===== src/rtl/uart_pkg.sv =====
// Shared UART definitions: parity modes, transmitter FSM states and a
// constant-foldable ceil(log2) helper usable by both TX and RX blocks.
package uart_pkg;

    localparam int PARITY_NONE = 0;
    localparam int PARITY_EVEN = 1;
    localparam int PARITY_ODD  = 2;

    typedef enum logic [2:0] {
        ST_IDLE,
        ST_START,
        ST_DATA,
        ST_PARITY,
        ST_STOP
    } uart_state_e;

    // Smallest r with 2**r >= value; returns 0 for value <= 1.
    function automatic int clog2(input int value);
        int result;
        result = 0;
        for (int v = value - 1; v > 0; v = v >> 1) begin
            result = result + 1;
        end
        return result;
    endfunction

endpackage


===== src/rtl/uart_tx_buffered_sync_fifo.sv =====
// Synchronous first-word-fall-through FIFO with occupancy level.
// Pushes while full and pops while empty are ignored.
module sync_fifo
    import uart_pkg::*;
#(
    parameter int WIDTH = 8,
    parameter int DEPTH = 8
) (
    input  logic                   clk_i,
    input  logic                   rst_ni,
    input  logic                   push_i,
    input  logic [WIDTH-1:0]       data_i,
    input  logic                   pop_i,
    output logic [WIDTH-1:0]       data_o,
    output logic                   full_o,
    output logic                   empty_o,
    output logic [clog2(DEPTH):0]  level_o
);

    localparam int PTR_W = clog2(DEPTH);
    localparam logic [PTR_W:0] LEVEL_FULL = (PTR_W + 1)'(DEPTH);

    logic [WIDTH-1:0] mem_q [DEPTH];
    logic [PTR_W-1:0] wr_ptr_q, wr_ptr_d;
    logic [PTR_W-1:0] rd_ptr_q, rd_ptr_d;
    logic [PTR_W:0]   level_q,  level_d;
    logic             do_push;
    logic             do_pop;

    assign full_o  = (level_q == LEVEL_FULL);
    assign empty_o = (level_q == '0);
    assign do_push = push_i & ~full_o;
    assign do_pop  = pop_i & ~empty_o;
    assign data_o  = mem_q[rd_ptr_q];
    assign level_o = level_q;

    // Pointer and level next-state; DEPTH is a power of two so pointers wrap naturally.
    always_comb begin
        // NOTE: every output of this block gets a default first so no path can infer a latch.
        wr_ptr_d = wr_ptr_q;
        rd_ptr_d = rd_ptr_q;
        level_d  = level_q;
        if (do_push) begin
            wr_ptr_d = wr_ptr_q + 1'b1;
        end
        if (do_pop) begin
            rd_ptr_d = rd_ptr_q + 1'b1;
        end
        case ({do_push, do_pop})
            2'b10:   level_d = level_q + 1'b1;
            2'b01:   level_d = level_q - 1'b1;
            default: level_d = level_q;
        endcase
    end

    // Control registers with synchronous active-low reset.
    always_ff @(posedge clk_i) begin
        if (!rst_ni) begin
            wr_ptr_q <= '0;
            rd_ptr_q <= '0;
            level_q  <= '0;
        end else begin
            wr_ptr_q <= wr_ptr_d;
            rd_ptr_q <= rd_ptr_d;
            level_q  <= level_d;
        end
    end

    // Storage array write port.
    always_ff @(posedge clk_i) begin
        // NOTE: storage is not reset; the level counter alone decides which entries are valid.
        if (do_push) begin
            mem_q[wr_ptr_q] <= data_i;
        end
    end

endmodule


===== src/rtl/uart_tx_buffered.sv =====
// Buffered UART transmitter: a sync_fifo feeds a start/data/parity/stop
// serialiser that chains frames back-to-back while words are queued.
module uart_tx_buffered
    import uart_pkg::*;
#(
    parameter int CLOCK_FREQUENCY = 50000000,
    parameter int BAUD_RATE       = 9600,
    parameter int NR_OF_DATA_BITS = 8,
    parameter int PARITY_MODE     = 0,
    parameter int NR_OF_STOP_BITS = 1,
    parameter int FIFO_DEPTH      = 8
) (
    input  logic                        clock,
    input  logic                        reset,
    input  logic [NR_OF_DATA_BITS-1:0]  data,
    input  logic                        dataValid,
    output logic                        dataReady,
    output logic [clog2(FIFO_DEPTH):0]  fifoLevel,
    output logic                        busy,
    output logic                        tx
);

    localparam int CLOCKS_PER_BIT = CLOCK_FREQUENCY / BAUD_RATE;
    localparam int BAUD_W         = clog2(CLOCKS_PER_BIT);
    localparam int BIT_W          = clog2(NR_OF_DATA_BITS + 1);

    localparam logic [BAUD_W-1:0] BAUD_LAST = BAUD_W'(CLOCKS_PER_BIT - 1);
    localparam logic [BIT_W-1:0]  DATA_LAST = BIT_W'(NR_OF_DATA_BITS - 1);
    localparam logic [BIT_W-1:0]  STOP_LAST = BIT_W'(NR_OF_STOP_BITS - 1);

    if (CLOCKS_PER_BIT < 2) begin : g_bad_baud
        $error("uart_tx_buffered: CLOCK_FREQUENCY/BAUD_RATE must be >= 2");
    end
    if (NR_OF_DATA_BITS < 5 || NR_OF_DATA_BITS > 9) begin : g_bad_width
        $error("uart_tx_buffered: NR_OF_DATA_BITS must be 5..9");
    end
    if (PARITY_MODE != PARITY_NONE && PARITY_MODE != PARITY_EVEN &&
        PARITY_MODE != PARITY_ODD) begin : g_bad_parity
        $error("uart_tx_buffered: PARITY_MODE must be 0, 1 or 2");
    end
    if (NR_OF_STOP_BITS < 1 || NR_OF_STOP_BITS > 2) begin : g_bad_stop
        $error("uart_tx_buffered: NR_OF_STOP_BITS must be 1 or 2");
    end
    if (FIFO_DEPTH < 2 || (FIFO_DEPTH & (FIFO_DEPTH - 1)) != 0) begin : g_bad_depth
        $error("uart_tx_buffered: FIFO_DEPTH must be a power of two >= 2");
    end

    uart_state_e                state_q, state_d;
    logic [BAUD_W-1:0]          baud_q, baud_d;
    logic [BIT_W-1:0]           bit_q, bit_d;
    logic [NR_OF_DATA_BITS-1:0] shift_q, shift_d;
    logic                       parity_q, parity_d;
    logic                       tx_q, tx_d;

    logic                       fifo_full;
    logic                       fifo_empty;
    logic                       fifo_pop;
    logic [NR_OF_DATA_BITS-1:0] fifo_rdata;
    logic                       baud_end;
    logic                       load;

    sync_fifo #(
        .WIDTH (NR_OF_DATA_BITS),
        .DEPTH (FIFO_DEPTH)
    ) u_fifo (
        .clk_i   (clock),
        .rst_ni  (reset),
        .push_i  (dataValid),
        .data_i  (data),
        .pop_i   (fifo_pop),
        .data_o  (fifo_rdata),
        .full_o  (fifo_full),
        .empty_o (fifo_empty),
        .level_o (fifoLevel)
    );

    assign dataReady = ~fifo_full;
    assign busy      = (state_q != ST_IDLE) | ~fifo_empty;
    assign tx        = tx_q;
    assign baud_end  = (baud_q == BAUD_LAST);

    // Next-state logic: bit sequencing, baud timing and FIFO pop for the next frame.
    always_comb begin
        state_d  = state_q;
        baud_d   = baud_q;
        bit_d    = bit_q;
        shift_d  = shift_q;
        parity_d = parity_q;
        tx_d     = tx_q;
        load     = 1'b0;

        if (state_q != ST_IDLE) begin
            baud_d = baud_end ? '0 : baud_q + 1'b1;
        end

        case (state_q)
            ST_IDLE: begin
                tx_d = 1'b1;
                load = ~fifo_empty;
            end
            ST_START: begin
                if (baud_end) begin
                    state_d = ST_DATA;
                    bit_d   = '0;
                    tx_d    = shift_q[0];
                end
            end
            ST_DATA: begin
                if (baud_end) begin
                    if (bit_q == DATA_LAST) begin
                        bit_d = '0;
                        if (PARITY_MODE != PARITY_NONE) begin
                            state_d = ST_PARITY;
                            tx_d    = parity_q;
                        end else begin
                            state_d = ST_STOP;
                            tx_d    = 1'b1;
                        end
                    end else begin
                        bit_d   = bit_q + 1'b1;
                        shift_d = shift_q >> 1;
                        tx_d    = shift_q[1];
                    end
                end
            end
            ST_PARITY: begin
                if (baud_end) begin
                    state_d = ST_STOP;
                    bit_d   = '0;
                    tx_d    = 1'b1;
                end
            end
            ST_STOP: begin
                if (baud_end) begin
                    if (bit_q == STOP_LAST) begin
                        // Chain directly into the next start bit when data is waiting.
                        load    = ~fifo_empty;
                        state_d = ST_IDLE;
                        tx_d    = 1'b1;
                    end else begin
                        bit_d = bit_q + 1'b1;
                    end
                end
            end
            default: begin
                state_d = ST_IDLE;
                tx_d    = 1'b1;
            end
        endcase

        if (load) begin
            state_d  = ST_START;
            baud_d   = '0;
            bit_d    = '0;
            shift_d  = fifo_rdata;
            parity_d = (PARITY_MODE == PARITY_ODD) ? ~^fifo_rdata : ^fifo_rdata;
            tx_d     = 1'b0;
        end
        fifo_pop = load;
    end

    // Serialiser state register; reset forces the line idle on the same edge.
    always_ff @(posedge clock) begin
        // NOTE: sequential state uses non-blocking assignments so all registers update together.
        if (!reset) begin
            state_q  <= ST_IDLE;
            baud_q   <= '0;
            bit_q    <= '0;
            shift_q  <= '0;
            parity_q <= 1'b0;
            tx_q     <= 1'b1;
        end else begin
            state_q  <= state_d;
            baud_q   <= baud_d;
            bit_q    <= bit_d;
            shift_q  <= shift_d;
            parity_q <= parity_d;
            tx_q     <= tx_d;
        end
    end

endmodule


===== config.mk =====
export PLATFORM = asap7
export DESIGN_NAME = uart_tx_buffered
export DESIGN_NICKNAME = d
export VERILOG_FILES = /design/src/rtl/uart_pkg.sv /design/src/rtl/uart_tx_buffered_sync_fifo.sv /design/src/rtl/uart_tx_buffered.sv
export SDC_FILE = /design/constraint.sdc
export NUM_CORES = 1
export LEC_CHECK = 0
export BUFFER_PORTS_ARGS = -buffer_cell BUFx4_ASAP7_75t_R
export CORE_MARGIN = 2
export CORE_UTILIZATION = 62
export CORNER = TC
export DETAILED_ROUTE_END_ITERATION = 10
export GPL_ROUTABILITY_DRIVEN = 0
export PLACE_DENSITY_LB_ADDON = 0.15
export REMOVE_ABC_BUFFERS = 1
export SLEW_MARGIN = 20
export SYNTH_ARGS = -nofsm -noshare
export SYNTH_HDL_FRONTEND = slang
export SYNTH_SLANG_ARGS = --single-unit

===== constraint.sdc =====
# times in ps, capacitances in fF
create_clock -name clock -period 420 [get_ports clock]
set_input_delay 63 -clock clock [delete_from_list [all_inputs] [get_ports clock]]
set_output_delay 63 -clock clock [all_outputs]
set_load 5 [all_outputs]

===== asap7_excerpts/config.mk =====
# From asap7/config.mk (excerpt)
# The design's config.mk overrides what is set with ?=.
export DONT_USE_CELLS          = *x1p*_ASAP7* *xp*_ASAP7*
export DONT_USE_CELLS          += SDF* ICG*
export IO_PLACER_H             ?= M4
export IO_PLACER_V             ?= M5
export PLACE_DENSITY ?= 0.60
export MIN_ROUTING_LAYER       ?= M2
export MIN_CLK_ROUTING_LAYER   ?= M4
export MAX_ROUTING_LAYER       ?= M7

===== asap7_excerpts/tech.lef =====
# From asap7/lef/asap7_tech_1x_201209.lef (excerpt)
LAYER M1
  TYPE ROUTING ;
  DIRECTION VERTICAL ;
  PITCH 0.036 ;
  WIDTH 0.018 ;
END M1
LAYER M2
  TYPE ROUTING ;
  DIRECTION HORIZONTAL ;
  WIDTH 0.018 ;
  PITCH 0.045 0.036 ;
END M2
LAYER M3
  TYPE ROUTING ;
  DIRECTION VERTICAL ;
  PITCH 0.036 ;
  WIDTH 0.018 ;
END M3
LAYER M4
  TYPE ROUTING ;
  DIRECTION HORIZONTAL ;
  PITCH 0.048 ;
  WIDTH 0.024 ;
END M4
LAYER M5
  TYPE ROUTING ;
  DIRECTION VERTICAL ;
  PITCH 0.048 ;
  WIDTH 0.024 ;
END M5
LAYER M6
  TYPE ROUTING ;
  DIRECTION HORIZONTAL ;
  PITCH 0.064 ;
  WIDTH 0.032 ;
END M6
LAYER M7
  TYPE ROUTING ;
  DIRECTION VERTICAL ;
  PITCH 0.064 ;
  WIDTH 0.032 ;
  TYPE ROUTING ;
  DIRECTION VERTICAL ;
END M7
# From asap7/lef/asap7sc7p5t_28_R_1x_220121a.lef (excerpt)
SITE asap7sc7p5t
  CLASS CORE ;
  SIZE 0.054 BY 0.270 ;
END asap7sc7p5t

===== asap7_excerpts/setRC.tcl =====
# From asap7/setRC.tcl (excerpt)
# kohm/um and fF/um, for estimates until the routed wires are extracted.
set_layer_rc -layer M2 -resistance 4.62311E-02 -capacitance 1.84542E-01
set_layer_rc -layer M3 -resistance 3.63251E-02 -capacitance 1.53955E-01
set_layer_rc -layer M4 -resistance 2.03083E-02 -capacitance 1.89434E-01
set_layer_rc -layer M5 -resistance 1.93005E-02 -capacitance 1.71593E-01
set_layer_rc -layer M6 -resistance 1.18619E-02 -capacitance 1.76146E-01
set_layer_rc -layer M7 -resistance 1.25311E-02 -capacitance 1.47030E-01
set_wire_rc -signal -resistance 3.23151E-02 -capacitance 1.73323E-01
set_wire_rc -clock -resistance 5.13971E-02 -capacitance 1.44549E-01

===== asap7_excerpts/cells.lib =====
/* An excerpt, not the whole library; the values are those that the flow read. Cells: for some kinds
   of gate, the type with the most total area after synthesis of run 1. It also covers part of the
   worst setup path after layout of run 1. Delay tables are given for some arcs of that path. The
   other tables are samples, cut to their first index points. Units and nominal conditions, the same
   in each file, are given once. Other cells, attributes and tables are omitted. */
/* asap7/lib/NLDM/asap7sc7p5t_AO_RVT_TT_nldm_211120.lib.gz */
library (asap7sc7p5t_AO_RVT_TT_nldm_211120) {
  delay_model : table_lookup;
  capacitive_load_unit (1,ff);
  leakage_power_unit : "1pW";
  time_unit : "1ps";
  voltage_unit : "1V";
  input_threshold_pct_fall : 50;
  input_threshold_pct_rise : 50;
  nom_temperature : 25;
  nom_voltage : 0.7;
  output_threshold_pct_fall : 50;
  output_threshold_pct_rise : 50;
  slew_lower_threshold_pct_fall : 10;
  slew_lower_threshold_pct_rise : 10;
  slew_upper_threshold_pct_fall : 90;
  slew_upper_threshold_pct_rise : 90;
  operating_conditions (PVT_0P7V_25C) {
    process : 1;
    temperature : 25;
    voltage : 0.7;
  }
  cell (AO21x1_ASAP7_75t_R) {
    area : 0.08748;
    leakage_power () {
      value : 121.333;
    }
    pin (Y) {
      direction : output;
      function : "(A1 * A2) + (B)";
    }
    pin (A1) {
      direction : input;
      capacitance : 0.556025;
      rise_capacitance : 0.556025;
      fall_capacitance : 0.547479;
    }
    pin (A2) {
      direction : input;
      capacitance : 0.57002;
      rise_capacitance : 0.57002;
      fall_capacitance : 0.56961;
    }
    pin (B) {
      direction : input;
      capacitance : 0.570737;
      rise_capacitance : 0.56451;
      fall_capacitance : 0.570737;
    }
  }
}
/* asap7/lib/NLDM/asap7sc7p5t_OA_RVT_TT_nldm_211120.lib.gz */
library (asap7sc7p5t_OA_RVT_TT_nldm_211120) {
  lu_table_template (delay_template_7x7_x1) {
    variable_1 : input_net_transition;
    variable_2 : total_output_net_capacitance;
  }
  cell (OA211x2_ASAP7_75t_R) {
    area : 0.11664;
    pin (Y) {
      direction : output;
      function : "(A1 * B * C) + (A2 * B * C)";
      timing () {
        related_pin : "A2";
        timing_sense : positive_unate;
        timing_type : combinational;
        cell_rise (delay_template_7x7_x1) {
          index_1 ("5, 10, 20, 40, 80, 160, 320");
          index_2 ("1.44, 2.88, 5.76, 11.52, 23.04, 46.08, 92.16");
          values ( \
            "25.6202, 29.7488, 36.6536, 48.8495, 71.9812, 117.597, 208.579", \
            "26.9436, 31.0814, 37.9788, 50.1807, 73.312, 118.939, 209.918", \
            "29.9906, 34.1595, 41.0495, 53.2659, 76.3967, 122.02, 213", \
            "35.6082, 39.7212, 46.6285, 58.8418, 81.9002, 127.527, 218.516", \
            "43.3734, 47.622, 54.6366, 67.0652, 90.2958, 135.911, 226.918", \
            "53.8112, 58.2052, 65.3006, 77.6609, 101.165, 146.851, 237.911", \
            "66.3498, 71.3217, 78.7288, 91.3359, 114.407, 160.049, 251.19" \
          );
        }
      }
    }
    pin (A1) {
      direction : input;
      capacitance : 0.488092;
      rise_capacitance : 0.483123;
      fall_capacitance : 0.488092;
    }
    pin (A2) {
      direction : input;
      capacitance : 0.516908;
      rise_capacitance : 0.516651;
      fall_capacitance : 0.516908;
    }
    pin (B) {
      direction : input;
      capacitance : 0.393812;
      rise_capacitance : 0.393812;
      fall_capacitance : 0.387549;
    }
    pin (C) {
      direction : input;
      capacitance : 0.404454;
      rise_capacitance : 0.404454;
      fall_capacitance : 0.395856;
    }
  }
}
/* asap7/lib/NLDM/asap7sc7p5t_SEQ_RVT_TT_nldm_220123.lib */
library (asap7sc7p5t_SEQ_RVT_TT_nldm_220123) {
  power_lut_template (passive_power_template_7x1) {
    variable_1 : input_transition_time;
  }
  cell (DFFHQNx1_ASAP7_75t_R) {
    area : 0.2916;
    leakage_power () {
      value : 229.737;
    }
    pin (QN) {
      direction : output;
      function : "IQN";
    }
    pin (CLK) {
      direction : input;
      capacitance : 0.474736;
      rise_capacitance : 0.474467;
      fall_capacitance : 0.474736;
      internal_power () {
        when : "(!D * !QN)";
        fall_power (passive_power_template_7x1) {
          index_1 ("5, 10");
          values ( \
            "0.573837, 0.570405" \
          );
        }
      }
    }
    pin (D) {
      direction : input;
      capacitance : 0.558822;
      rise_capacitance : 0.558822;
      fall_capacitance : 0.555706;
    }
    ff (IQN,IQNN) {
      clocked_on : "CLK";
      next_state : "!D";
    }
  }
}
/* asap7/lib/NLDM/asap7sc7p5t_SIMPLE_RVT_TT_nldm_211120.lib.gz */
library (asap7sc7p5t_SIMPLE_RVT_TT_nldm_211120) {
  lu_table_template (delay_template_7x7_x1) {
    variable_1 : input_net_transition;
    variable_2 : total_output_net_capacitance;
  }
  power_lut_template (power_template_7x7_x1) {
    variable_1 : input_transition_time;
    variable_2 : total_output_net_capacitance;
  }
  cell (NAND2x1_ASAP7_75t_R) {
    area : 0.08748;
    leakage_power () {
      value : 91.2355;
    }
    pin (Y) {
      direction : output;
      function : "(!A) + (!B)";
      internal_power () {
        related_pin : "B";
        rise_power (power_template_7x7_x1) {
          index_1 ("5, 10, 20");
          index_2 ("0.72, 1.44");
          values ( \
            "0.193895, 0.201608", \
            "0.186267, 0.19231", \
            "0.178721, 0.183319" \
          );
        }
      }
    }
    pin (A) {
      direction : input;
      capacitance : 0.990183;
      rise_capacitance : 0.990183;
      fall_capacitance : 0.953971;
    }
    pin (B) {
      direction : input;
      capacitance : 0.990331;
      rise_capacitance : 0.988843;
      fall_capacitance : 0.990331;
    }
  }
  cell (OR5x1_ASAP7_75t_R) {
    area : 0.11664;
    pin (Y) {
      direction : output;
      function : "(A) + (B) + (C) + (D) + (E)";
      timing () {
        related_pin : "E";
        timing_sense : positive_unate;
        timing_type : combinational;
        cell_fall (delay_template_7x7_x1) {
          index_1 ("5, 10, 20, 40, 80, 160, 320");
          index_2 ("0.72, 1.44, 2.88, 5.76, 11.52, 23.04, 46.08");
          values ( \
            "45.4282, 49.9858, 57.2298, 69.0952, 89.6148, 127.793, 202.651", \
            "46.5301, 51.051, 58.3369, 70.1981, 90.7104, 128.885, 203.747", \
            "48.4148, 52.9409, 60.2208, 72.0801, 92.6114, 130.787, 205.631", \
            "51.6454, 56.1852, 63.4548, 75.3126, 95.836, 134.026, 208.878", \
            "56.4926, 61.1164, 68.4875, 80.4544, 101.062, 139.182, 214.048", \
            "62.7173, 67.5539, 75.1443, 87.3886, 108.389, 146.953, 221.826", \
            "71.0968, 76.2651, 84.3625, 97.1768, 118.579, 157.382, 232.573" \
          );
        }
      }
    }
    pin (A) {
      direction : input;
      capacitance : 0.516661;
      rise_capacitance : 0.516661;
      fall_capacitance : 0.515297;
    }
    pin (B) {
      direction : input;
      capacitance : 0.469667;
      rise_capacitance : 0.458156;
      fall_capacitance : 0.469667;
    }
    pin (C) {
      direction : input;
      capacitance : 0.468006;
      rise_capacitance : 0.456165;
      fall_capacitance : 0.468006;
    }
    pin (D) {
      direction : input;
      capacitance : 0.468636;
      rise_capacitance : 0.457041;
      fall_capacitance : 0.468636;
    }
    pin (E) {
      direction : input;
      capacitance : 0.505944;
      rise_capacitance : 0.493509;
      fall_capacitance : 0.505944;
    }
  }
}

* Yosys cells after proc, flatten, opt, wreduce, memory -nomap -nowiden
Memory sizes are Yosys's and may differ from the RTL's. A register that Yosys moved wholly into a read port is not among the register bits.
Index checks and enable logic that the tools add are counted.
** Storage, ports and cells
- Word-level logic and storage cells :: 98
- Memories :: 1
- Output and inout bits :: 7
- Memory bits (writable) :: 64
- Register bits after elaboration :: 39
** Memory list
- u_fifo.mem_q :: words 8, bits a word 8, rd ports 1, clocked after memory_dff 1, wr ports 1, RTL line uart_tx_buffered_sync_fifo.sv:23 : logic [WIDTH-1:0] mem_q [DEPTH];
** Operators by class
- Reductions and logical operators :: 15
- Bitwise logic cells :: 7
- Add/sub/neg operators :: 6
- Mux-type cells :: 35
- Equality and inequality tests :: 25
** Operator list (count)
- 8-bit 2-to-1 mux :: 4
- 3-bit 2-to-1 mux :: 8
- 4-bit 2-to-1 mux :: 5
- 3-bit by 2-bit != test with 1-bit output (second input constant) :: 6
- 3-bit case mux with 5 select lines :: 1
- 2-bit != test (second input constant) :: 7
- 7-bit AND reduction :: 2
- 13-bit by 1-bit adder with 13-bit output (second input constant) :: 1
- 13-bit == test (second input constant) :: 1
- 13-bit 2-to-1 mux :: 1
- 1-bit 2-to-1 mux :: 12
- 4-bit case mux with 3 select lines :: 1
- 5-bit AND reduction :: 2
- 4-bit by 1-bit adder with 4-bit output (second input constant) :: 2
- 4-bit logical NOT :: 2
- 4-bit case mux with 2 select lines :: 1
- 3-bit by 1-bit adder with 3-bit output (second input constant) :: 2
- 3-bit by 2-bit == test with 1-bit output (second input constant) :: 2
- 2-bit by 1-bit != test with 1-bit output (second input constant) :: 3
- 2-bit nonzero test :: 3
- 3-bit nonzero test :: 2
- 4-bit by 3-bit == test with 1-bit output (second input constant) :: 1
- 4-bit == test (second input constant) :: 1
- 1-bit inverter :: 4
- 12 further kinds :: 14

* Logic depth before layout (Yosys ltp)
Gate-level depths: netlist of run 1.
- Word-level depth :: 8
- Gate-level depth with buffers :: 12
- Mapped depth without buffers :: 10

* Modules after synthesis
From an unflattened synthesis of run 1, not the netlist that was laid out.
** Second synthesis, totals
- Cells, all modules :: 611
- Area, all modules :: 79.738 um^2
** Modules (own cells, without submodules)
- sync_fifo :: area each 55.652 um^2, seq. area each 22.453 um^2, instances 1, cells each 422
- uart_tx_buffered :: area each 24.086 um^2, seq. area each 8.456 um^2, instances 1, cells each 189

* Least setup slack after synthesis of run 1
No wires, ideal clock.
- Path kind :: reg2reg
- Start :: register baud_q[0]
- End :: register u_fifo.level_q[2] (netlist: u_fifo.level_o[2])
- Library setup time :: 17.5 ps
- Arrival time :: 387.6 ps
- Stages on the path, launching flop included :: 12
- Required time :: 402.5 ps
- Setup slack :: 15.0 ps
- Cell sequence :: DFFHQNx1 OR3x1 OR5x1 OR3x1 NAND2x1 BUFx2 AND2x2 FAx1 INVx1 OA211x2 OA21x2 OR3x1
** On the way
- Word-level cells in the longest chain between the ends :: 6
- Elaborated cells on any way between the ends :: 8
** RTL lines
- start, declared :: RTL line uart_tx_buffered.sv:49 : logic [BAUD_W-1:0] baud_q, baud_d;
- start signal, assigned :: RTL line uart_tx_buffered.sv:174 : baud_q <= baud_d;
- 13-bit == test (*) :: RTL line uart_tx_buffered.sv:80 : assign baud_end = (baud_q == BAUD_LAST);
- 1-bit 2-to-1 mux (*) :: RTL line uart_tx_buffered.sv:134 : if (baud_end) begin
- 1-bit case mux with 2 select lines (*) :: RTL line uart_tx_buffered.sv:96 : case (state_q)
- 1-bit AND (*) :: RTL line uart_tx_buffered_sync_fifo.sv:33 : assign do_pop = pop_i & ~empty_o;
- 2-bit by 1-bit == test with 1-bit output or 2-bit == test (tied branches) :: RTL line uart_tx_buffered_sync_fifo.sv:49 : case ({do_push, do_pop})
- 4-bit case mux with 2 select lines or 2-bit nonzero test (tied branches)
- end signal, assigned :: RTL line uart_tx_buffered_sync_fifo.sv:65 : level_q <= level_d;
- end, declared :: RTL line uart_tx_buffered_sync_fifo.sv:26 : logic [PTR_W:0] level_q, level_d;
Mark *: on every way between the ends. The rest lies on a longest branch, timed or not.
A chain may end at the register's enable or synchronous reset.

* Worst setup path after layout of run 1
- Start :: register baud_q[1]
- End :: register u_fifo.level_q[2] (netlist: u_fifo.level_o[2])
Same word-level chain as after synthesis.

* Use of the excerpt's cells after synthesis of run 1
** Instances and area
- DFFHQNx1 :: count 106, area 30.910 um^2
- NAND2x1 :: count 69, area 6.036 um^2
- AO21x1 :: count 56, area 4.899 um^2
- OA211x2 :: count 42, area 4.899 um^2
- OR5x1 :: count 6, area 0.700 um^2
- other types (25) :: count 325, area 27.804 um^2
- all cells :: count 604, area 75.247 um^2

* Slew, load and delay along the final worst setup path of run 1
With extracted wires. A load is pins plus wire; the timer also models wire resistance, so a delay can differ from the table's value at that load.
** Start of the path
- Path kind :: reg2reg
- Launch clock arrival :: 66.1 ps
** Arc by arc
- DFFHQNx1 :: arc CLK to QN, transitions rise to fall, wire delay to the input 0.0 ps, slew at the input 27.9 ps, load capacitance 3.98 fF, cell delay 70.8 ps
- OR3x1 :: arc A to Y, transitions fall to fall, wire delay to the input 0.4 ps, slew at the input 43.6 ps, load capacitance 1.80 fF, cell delay 41.0 ps
- OR5x1 :: arc E to Y, transitions fall to fall, wire delay to the input 0.1 ps, slew at the input 20.2 ps, load capacitance 3.83 fF, cell delay 63.9 ps
- OR3x1 :: arc A to Y, transitions fall to fall, wire delay to the input 0.5 ps, slew at the input 39.7 ps, load capacitance 2.25 fF, cell delay 42.0 ps
- NAND2x1 :: arc A to Y, transitions fall to rise, wire delay to the input 0.2 ps, slew at the input 23.3 ps, load capacitance 1.24 fF, cell delay 18.9 ps
- AND2x2 :: arc A to Y, transitions rise to rise, wire delay to the input 0.1 ps, slew at the input 20.1 ps, load capacitance 1.68 fF, cell delay 23.7 ps
- FAx1 :: arc CI to CON, transitions rise to fall, wire delay to the input 0.1 ps, slew at the input 14.5 ps, load capacitance 1.25 fF, cell delay 20.3 ps
- INVx1 :: arc A to Y, transitions fall to rise, wire delay to the input 0.1 ps, slew at the input 34.7 ps, load capacitance 2.36 fF, cell delay 23.7 ps
- OA211x2 :: arc A2 to Y, transitions rise to rise, wire delay to the input 0.1 ps, slew at the input 29.1 ps, load capacitance 0.64 fF, cell delay 30.2 ps
- OA21x2 :: arc A1 to Y, transitions rise to rise, wire delay to the input 0.0 ps, slew at the input 11.7 ps, load capacitance 0.65 fF, cell delay 21.1 ps
- OR3x1 :: arc C to Y, transitions rise to rise, wire delay to the input 0.1 ps, slew at the input 9.7 ps, load capacitance 0.63 fF, cell delay 15.5 ps
** At the end point
- Arrival time :: 438.9 ps
- Required time :: 476.0 ps
- Setup slack :: 37.1 ps

==> results.sh, run 1 <==
export IMPL_post_route_period_util_pct=91.2
export IMPL_synth_warnings=1
export IMPL_final_cell_area_um2=78.7
export IMPL_ant_nets=0
export IMPL_whs_ps=26.3
export IMPL_max_freq_mhz=2610
export IMPL_tightest_slew_ps=163
export IMPL_chipHeight_um=15.0
export IMPL_core_um2=118
export IMPL_final_common_cell="DFFHQNx1"
export IMPL_clock_skew_ps=4.99
export IMPL_drtIter0Drc=151
export IMPL_r2r_end="u_fifo.level_o[2]$_SDFFE_PN0P_"
export IMPL_numCtsBuffers=9
export IMPL_required_ps=476
export IMPL_maxSlewHeadroom_pct=48.9
export IMPL_vias=5067
export IMPL_tritoncts="done"
export IMPL_fin_crit_ps=383
export IMPL_crit_path_end="u_fifo.level_o[2]$_SDFFE_PN0P_"
export IMPL_powerDensity_nw_per_um2=15800
export IMPL_ff2ff_path_depth=10
export IMPL_setup_viol_count_final=0
export IMPL_clkTransAtPathRegs_ps=29
export IMPL_rsz0062_at_grt="false"
export IMPL_postSynthCellCount=604
export IMPL_place_ws_ps=38.7
export IMPL_crit_fanout=4
export IMPL_gr_total_overflow=0
export IMPL_p_total_mw=1.24
export IMPL_port_buffers=17
export IMPL_first_global_vias=4602
export IMPL_final_core_util_pct=66.5
export IMPL_ys_ff_latch=106
export IMPL_fin_tns_setup_ps=0
export IMPL_grt_max_degree=42
export IMPL_clockBufferDepth=2
export IMPL_ir_worst_vdd_v=0.0101
export IMPL_floorplan_rows=40
export IMPL_dr_pass1_iters=4
export IMPL_fin_ws_ps=37.1
export IMPL_cts_htree_levels=3
export IMPL_final_layout_size_suffix_gt1_share_pct=23.6
export IMPL_status="completed"
export IMPL_postCtsSetupBuffers=0
export IMPL_start_kind="flop"
export IMPL_syn2layout_area_growth_pct=4.57
export IMPL_insertion_delay_ps=68
export IMPL_cts_resized=0
export IMPL_fin_cells=687
export IMPL_place_area_um2=77.3
export IMPL_root_buffer="BUFx4"
export IMPL_hold_class="input pin to flop"
export IMPL_startpoint="baud_q[1]$_SDFFE_PP0P_"
export IMPL_maxSlewViolCount=0
export IMPL_io_pins=18
export IMPL_wl_per_cell_um=1.87
export IMPL_n_antenna_cell=0
export IMPL_drv_cap=0
export IMPL_grt_pass1_wl_um=2120
export IMPL_synth_area_per_cell_um2=0.125
export IMPL_dp_hpwl_um=858
export IMPL_ys_seq_area_share_pct=41.1
export IMPL_wl_um=1290
export IMPL_timing_rr_start="baud_q[1]$_SDFFE_PP0P_"
export IMPL_leakagePower_nw=67.6
export IMPL_synth_cell_area_um2=75.2
export IMPL_grt_usage_pct=6.97
export IMPL_worstPathArrival_ps=439
export IMPL_critPathCaptureType="flop"
export IMPL_hold_buffers=0
export IMPL_dpl_cell_count=673
export IMPL_route_detailed_drc=0
export IMPL_final_cell_mix="DFFHQNx1 (106), INVx1 (69), NAND2x1 (69)"
export IMPL_nets=616
export IMPL_die_x_um=15.0
export IMPL_synth_cell_type_count=30
export IMPL_die_area_um2=225
export IMPL_rrSetupSlack_ps=37
export IMPL_routed_via_density=7.38
export IMPL_cts_sinks=106
export IMPL_critPathKind="flop to flop"
export IMPL_hold_viol=0
export IMPL_start_util_pct=63.6
==> area by class of cell <==
class,instances,area [um^2]
Tap cell,80,2.33
Clock inverter,4,0.365
Multi-Input combinational cell,390,38.3
Clock buffer,10,0.991
Sequential cell,106,30.9
Fill cell,613,39.7
Timing Repair Buffer,28,2.76
Inverter,69,3.02
==> cell usage after synthesis <==
| cell type | number | area (um^2) |
|---|---|---|
| AOI22x1 | 1 | 0.146 |
| AND4x1 | 17 | 1.74 |
| AO21x1 | 56 | 4.90 |
| OA21x2 | 32 | 3.27 |
| AOI21x1 | 2 | 0.233 |
| DFFHQNx1 | 106 | 30.9 |
| OR4x1 | 5 | 0.510 |
| AND3x1 | 26 | 2.27 |
| AO32x1 | 6 | 0.700 |
| OR2x2 | 5 | 0.437 |
| XNOR2x2 | 6 | 0.962 |
| NOR2x1 | 52 | 4.55 |
| OR5x1 | 6 | 0.700 |
| AO211x2 | 1 | 0.233 |
| OAI21x1 | 6 | 0.700 |
| NAND3x1 | 3 | 0.481 |
| BUFx6f | 2 | 0.292 |
| XNOR2x1 | 1 | 0.175 |
| OA211x2 | 42 | 4.90 |
| OR3x1 | 29 | 2.54 |
| AO221x1 | 1 | 0.146 |
| AOI211x1 | 2 | 0.350 |
| NAND2x1 | 69 | 6.04 |
| INVx1 | 69 | 3.02 |
| BUFx2 | 36 | 2.62 |
| FAx1 | 1 | 0.204 |
| AND5x1 | 3 | 0.350 |
| NOR3x1 | 3 | 0.481 |
| AND2x2 | 15 | 1.31 |
| BUFx3 | 1 | 0.0875 |
==> how the worst min path moves through the flow <==
stage | from | to | slack, ps | cells after the start
final | data[3] | u_fifo.mem_q[1][3]$_DFFE_PP_ | 26 | 2
after global routing | data[3] | u_fifo.mem_q[5][3]$_DFFE_PP_ | 21 | 2
after CTS | data[1] | u_fifo.mem_q[3][1]$_DFFE_PP_ | 25 | 2
after detailed placement | u_fifo.mem_q[7][6]$_DFFE_PP_ | u_fifo.mem_q[7][6]$_DFFE_PP_ | 65 | 2
after global placement | u_fifo.mem_q[6][5]$_DFFE_PP_ | u_fifo.mem_q[6][5]$_DFFE_PP_ | 65 | 2
after floorplan | reset | tx$_SDFFE_PN1P_ | 59 | 1
==> flip-flops by register name, indices dropped and copies added (netlist names), named ones only <==
register and count:
baud_q 13, state_q 3, u_fifo.rd_ptr_q 3, u_fifo.mem_q 64, shift_q 8, u_fifo.level_o 4, bit_q 4, u_fifo.wr_ptr_q 3
tx 1
==> routing by layer <==
layer,routed length (um),vias to the layer above,track usage [%]
M4,105,22,2.43
M5,18,0,1.29
M1,-,2042,-
M2,492,2764,15.1
M3,670,239,14.9
M7,0,-,0
M6,0,0,0
==> logic make-up (layout without fill, tap and decap cells) <==
group,Yosys count,in the layout,share of synthesized area (%)
simple gates,233,233,28.4
xor+xnor,7,7,1.51
buf+inv,108,111,8.00
compound gates,149,149,20.7
fa+ha+maj,1,1,0.271
flops,106,106,41.1
==> power breakdown <==
part           switching, mW  total (mW)  leakage [nW]  internal (mW)
combinational          0.275       0.565          42.4          0.290
sequential            0.0700       0.536          23.6          0.466
clock                 0.0966       0.143          1.58         0.0465
total                  0.441        1.24          67.6          0.803
==> critical path: stages, from the launching register on <==
cell,delay [ps]
DFFHQNx1,71
OR3x1,41
OR5x1,64
OR3x1,42
NAND2x1,19
AND2x2,24
FAx1,20
INVx1,24
OA211x2,30
OA21x2,21
OR3x1,16
No activity file was read; power rests on OpenSTA's default activity.
==> inputs of run 2 (changes only) <==
- ABC_AREA: default -> 1
==> results.sh, run 2 <==
export IMPL_status="completed"
export IMPL_numCtsBuffers=9
export IMPL_maxSlewHeadroom_pct=27.5
export IMPL_hold_end="u_fifo.mem_q[3][0]$_DFFE_PP_"
export IMPL_tritoncts="done"
export IMPL_critPathKind="flop to output port"
export IMPL_final_cell_area_um2=78.7
export IMPL_leakagePower_nw=64.3
export IMPL_cp_slowest_cell="DFFHQNx1"
export IMPL_num_fill_cells=646
export IMPL_ff_latch_area_um2=30.9
export IMPL_tightest_slew_ps=232
export IMPL_vias=4808
export IMPL_synth_top_area_share_pct=41.2
export IMPL_cts_htree_levels=3
export IMPL_floorplan_rows=40
export IMPL_cpMostUsedCell="INVx1"
export IMPL_place_area_um2=76.9
export IMPL_cts_sinks=106
export IMPL_root_buffer="BUFx4"
export IMPL_ant_nets=0
export IMPL_cts_resized=0
export IMPL_ys_seq_area_share_pct=41.2
export IMPL_io_pins=18
export IMPL_whs_ps=25.8
export IMPL_timing_rr_start="state_q[1]$_SDFFE_PP0P_"
export IMPL_maxSlewViolCount=0
export IMPL_die_area_um2=225
export IMPL_final_core_util_pct=66.8
export IMPL_synth_cell_area_um2=75.1
export IMPL_clkPwrFrac_pct=12.5
export IMPL_final_cell_mix="AO21x1 (151), DFFHQNx1 (106), NOR2x1 (96)"
export IMPL_reg_top3="u_fifo.mem_q (64), baud_q (13), shift_q (8)"
export IMPL_clockBufferDepth=2
export IMPL_m3_length_um=650
export IMPL_core_um2=118
export IMPL_final_common_cell="AO21x1"
export IMPL_hold_viol=0
export IMPL_final_layout_size_suffix_gt1_share_pct=12.1
export IMPL_syn2layout_area_growth_pct=4.86
export IMPL_fin_crit_ps=368
export IMPL_hold_class="input pin to flop"
export IMPL_yosysMostFrequentCell="AO21x1"
export IMPL_largest_register_ffs=64
export IMPL_synth_common_cells="AO21x1 (151), DFFHQNx1 (106), NOR2x1 (96), INVx1 (45), NAND2x1 (38)"
export IMPL_worstPathArrival_ps=305
export IMPL_max_freq_mhz=2710
export IMPL_synth_area_per_cell_um2=0.126
export IMPL_grt_pass1_wl_um=2110
export IMPL_place_ws_ps=66.4
export IMPL_grt_usage_pct=7.01
export IMPL_ir_worst_vdd_v=0.0105
export IMPL_wl_um=1270
export IMPL_required_ps=357
export IMPL_ys_ff_latch=106
export IMPL_async_reset_ff_share_pct=0
export IMPL_post_route_period_util_pct=87.7
export IMPL_ys_flop_type="DFFHQNx1"
export IMPL_max_stage_delay_ps=85
export IMPL_die_x_um=15.0
export IMPL_p_sw_mw=0.498
export IMPL_clkTransAtPathRegs_ps=32
export IMPL_start_kind="flop"
export IMPL_rsz0062_at_grt="false"
export IMPL_setup_viol_count_final=0
export IMPL_fin_cells=682
export IMPL_worstPathCellList="INVx1 > NOR2x1 > AND3x1 > INVx1 > BUFx4"
export IMPL_dpl_cell_count=667
export IMPL_crit_fanout=6
export IMPL_synth_cell_type_count=29
export IMPL_p_total_mw=1.28
export IMPL_wl_per_cell_um=1.87
export IMPL_nets=610
export IMPL_hold_buffers=0
export IMPL_start_util_pct=63.7
export IMPL_fin_tns_setup_ps=0
export IMPL_port_buffers=17
export IMPL_synth_warnings=1
export IMPL_r2r_end="baud_q[3]$_SDFFE_PP0P_"
export IMPL_hold_start="data[0]"
export IMPL_swShare_pct=38.8
export IMPL_postCtsSetupBuffers=0
export IMPL_clock_skew_ps=5.46
export IMPL_worst_hold_path_num_cells=2
export IMPL_routed_via_density=7.05
export IMPL_regMostFlops="u_fifo.mem_q"
export IMPL_fin_ws_ps=51.6
export IMPL_postSynthCellCount=597
export IMPL_multi_input_area_um2=39.4
export IMPL_drv_cap=0
export IMPL_route_detailed_drc=0
export IMPL_powerDensity_nw_per_um2=16300
export IMPL_rrSetupSlack_ps=65
export IMPL_yosys_area_top_type="DFFHQNx1"
export IMPL_insertion_delay_ps=68
export IMPL_first_global_vias=4494
export IMPL_seqPwrFrac_pct=41.4
export IMPL_ff2ff_path_depth=9
export IMPL_p_int_mw=0.786
export IMPL_m4WireLength_um=110
export IMPL_critPathCaptureType="output port"
export IMPL_dr_pass1_iters=3
export IMPL_p_comb_share_pct=46.1
export IMPL_wl_m2_um=493
export IMPL_gr_total_overflow=0
export IMPL_synth_area_leaders="DFFHQNx1 (41%), AO21x1 (18%), NOR2x1 (11%)"
export IMPL_chipHeight_um=15.0
export IMPL_dp_hpwl_um=871
export IMPL_grt_max_degree=33
export IMPL_n_antenna_cell=0
export IMPL_drtIter0Drc=86
## run 2: cell types whose count changed after synthesis, moves of 13 or more
cell / previous run / this run
NAND2x1: 69 / 38
BUFx2: 36 / 14
NOR2x1: 52 / 96
AND4x1: 17 / 2
BUFx3: 1 / 14
OA21x2: 32 / 6
INVx1: 69 / 45
OA211x2: 42 / 1
OR3x1: 29 / 9
AO21x1: 56 / 151
AOI21x1: 2 / 22
## run 2: cell type report
cell class / instances / share of cell area [%]
Multi-Input combinational cell: 411 / 50.0
Sequential cell: 106 / 39.3
Tap cell: 80 / 2.96
Inverter: 50 / 2.89
Timing Repair Buffer: 20 / 2.54
Clock buffer: 11 / 1.57
Clock inverter: 4 / 0.778
## run 2: cell families after synthesis
family,synth area share (%)
flops,41.2
buf+inv,6.41
compound gates,24.9
simple gates,26.4
fa+ha+maj,0.272
xor+xnor,0.855
## run 2: how the worst max path moves through the flow
stage / start / to / slack, ps / depth (start not counted)
6_report: state_q[2]$_SDFFE_PP0P_ / busy / 52 / 5
5_1_grt: state_q[2]$_SDFFE_PP0P_ / busy / 38 / 5
4_1_cts: state_q[2]$_SDFFE_PP0P_ / busy / 50 / 5
3_5_place_dp: state_q[1]$_SDFFE_PP0P_ / state_q[2]$_SDFFE_PP0P_ / 66 / 10
3_3_place_gp: state_q[1]$_SDFFE_PP0P_ / baud_q[6]$_SDFFE_PP0P_ / 71 / 9
2_1_floorplan: state_q[1]$_SDFFE_PP0P_ / u_fifo.level_o[2]$_SDFFE_PN0P_ / 10 / 11
## run 2: worst max-delay path: cells and delay by family, from the launching register on
family / cells / cell delay [ps]
and+or+nand+nor: 2 / 79
buffers and inverters: 3 / 74
DFF: 1 / 85
## run 2: layer usage
metal	track usage, %	vias up	part of all wire [%]
M2	15.4	2571	39
M1	-	1973	-
M7	0	-	0
M4	2.55	24	8.6
M3	14.7	240	51
M5	1.32	0	1.5
M6	0	0	0
## run 2: power by group through the flow
stage / Combinational (mW) / Sequential (mW) / Clock [mW]
6_report: 0.592 / 0.532 / 0.160
5_1_grt: 0.622 / 0.538 / 0.172
4_1_cts: 0.593 / 0.532 / 0.162
3_5_place_dp: 0.591 / 0.546 / 0
3_3_place_gp: 0.584 / 0.545 / 0
2_1_floorplan: 0.501 / 0.551 / 0
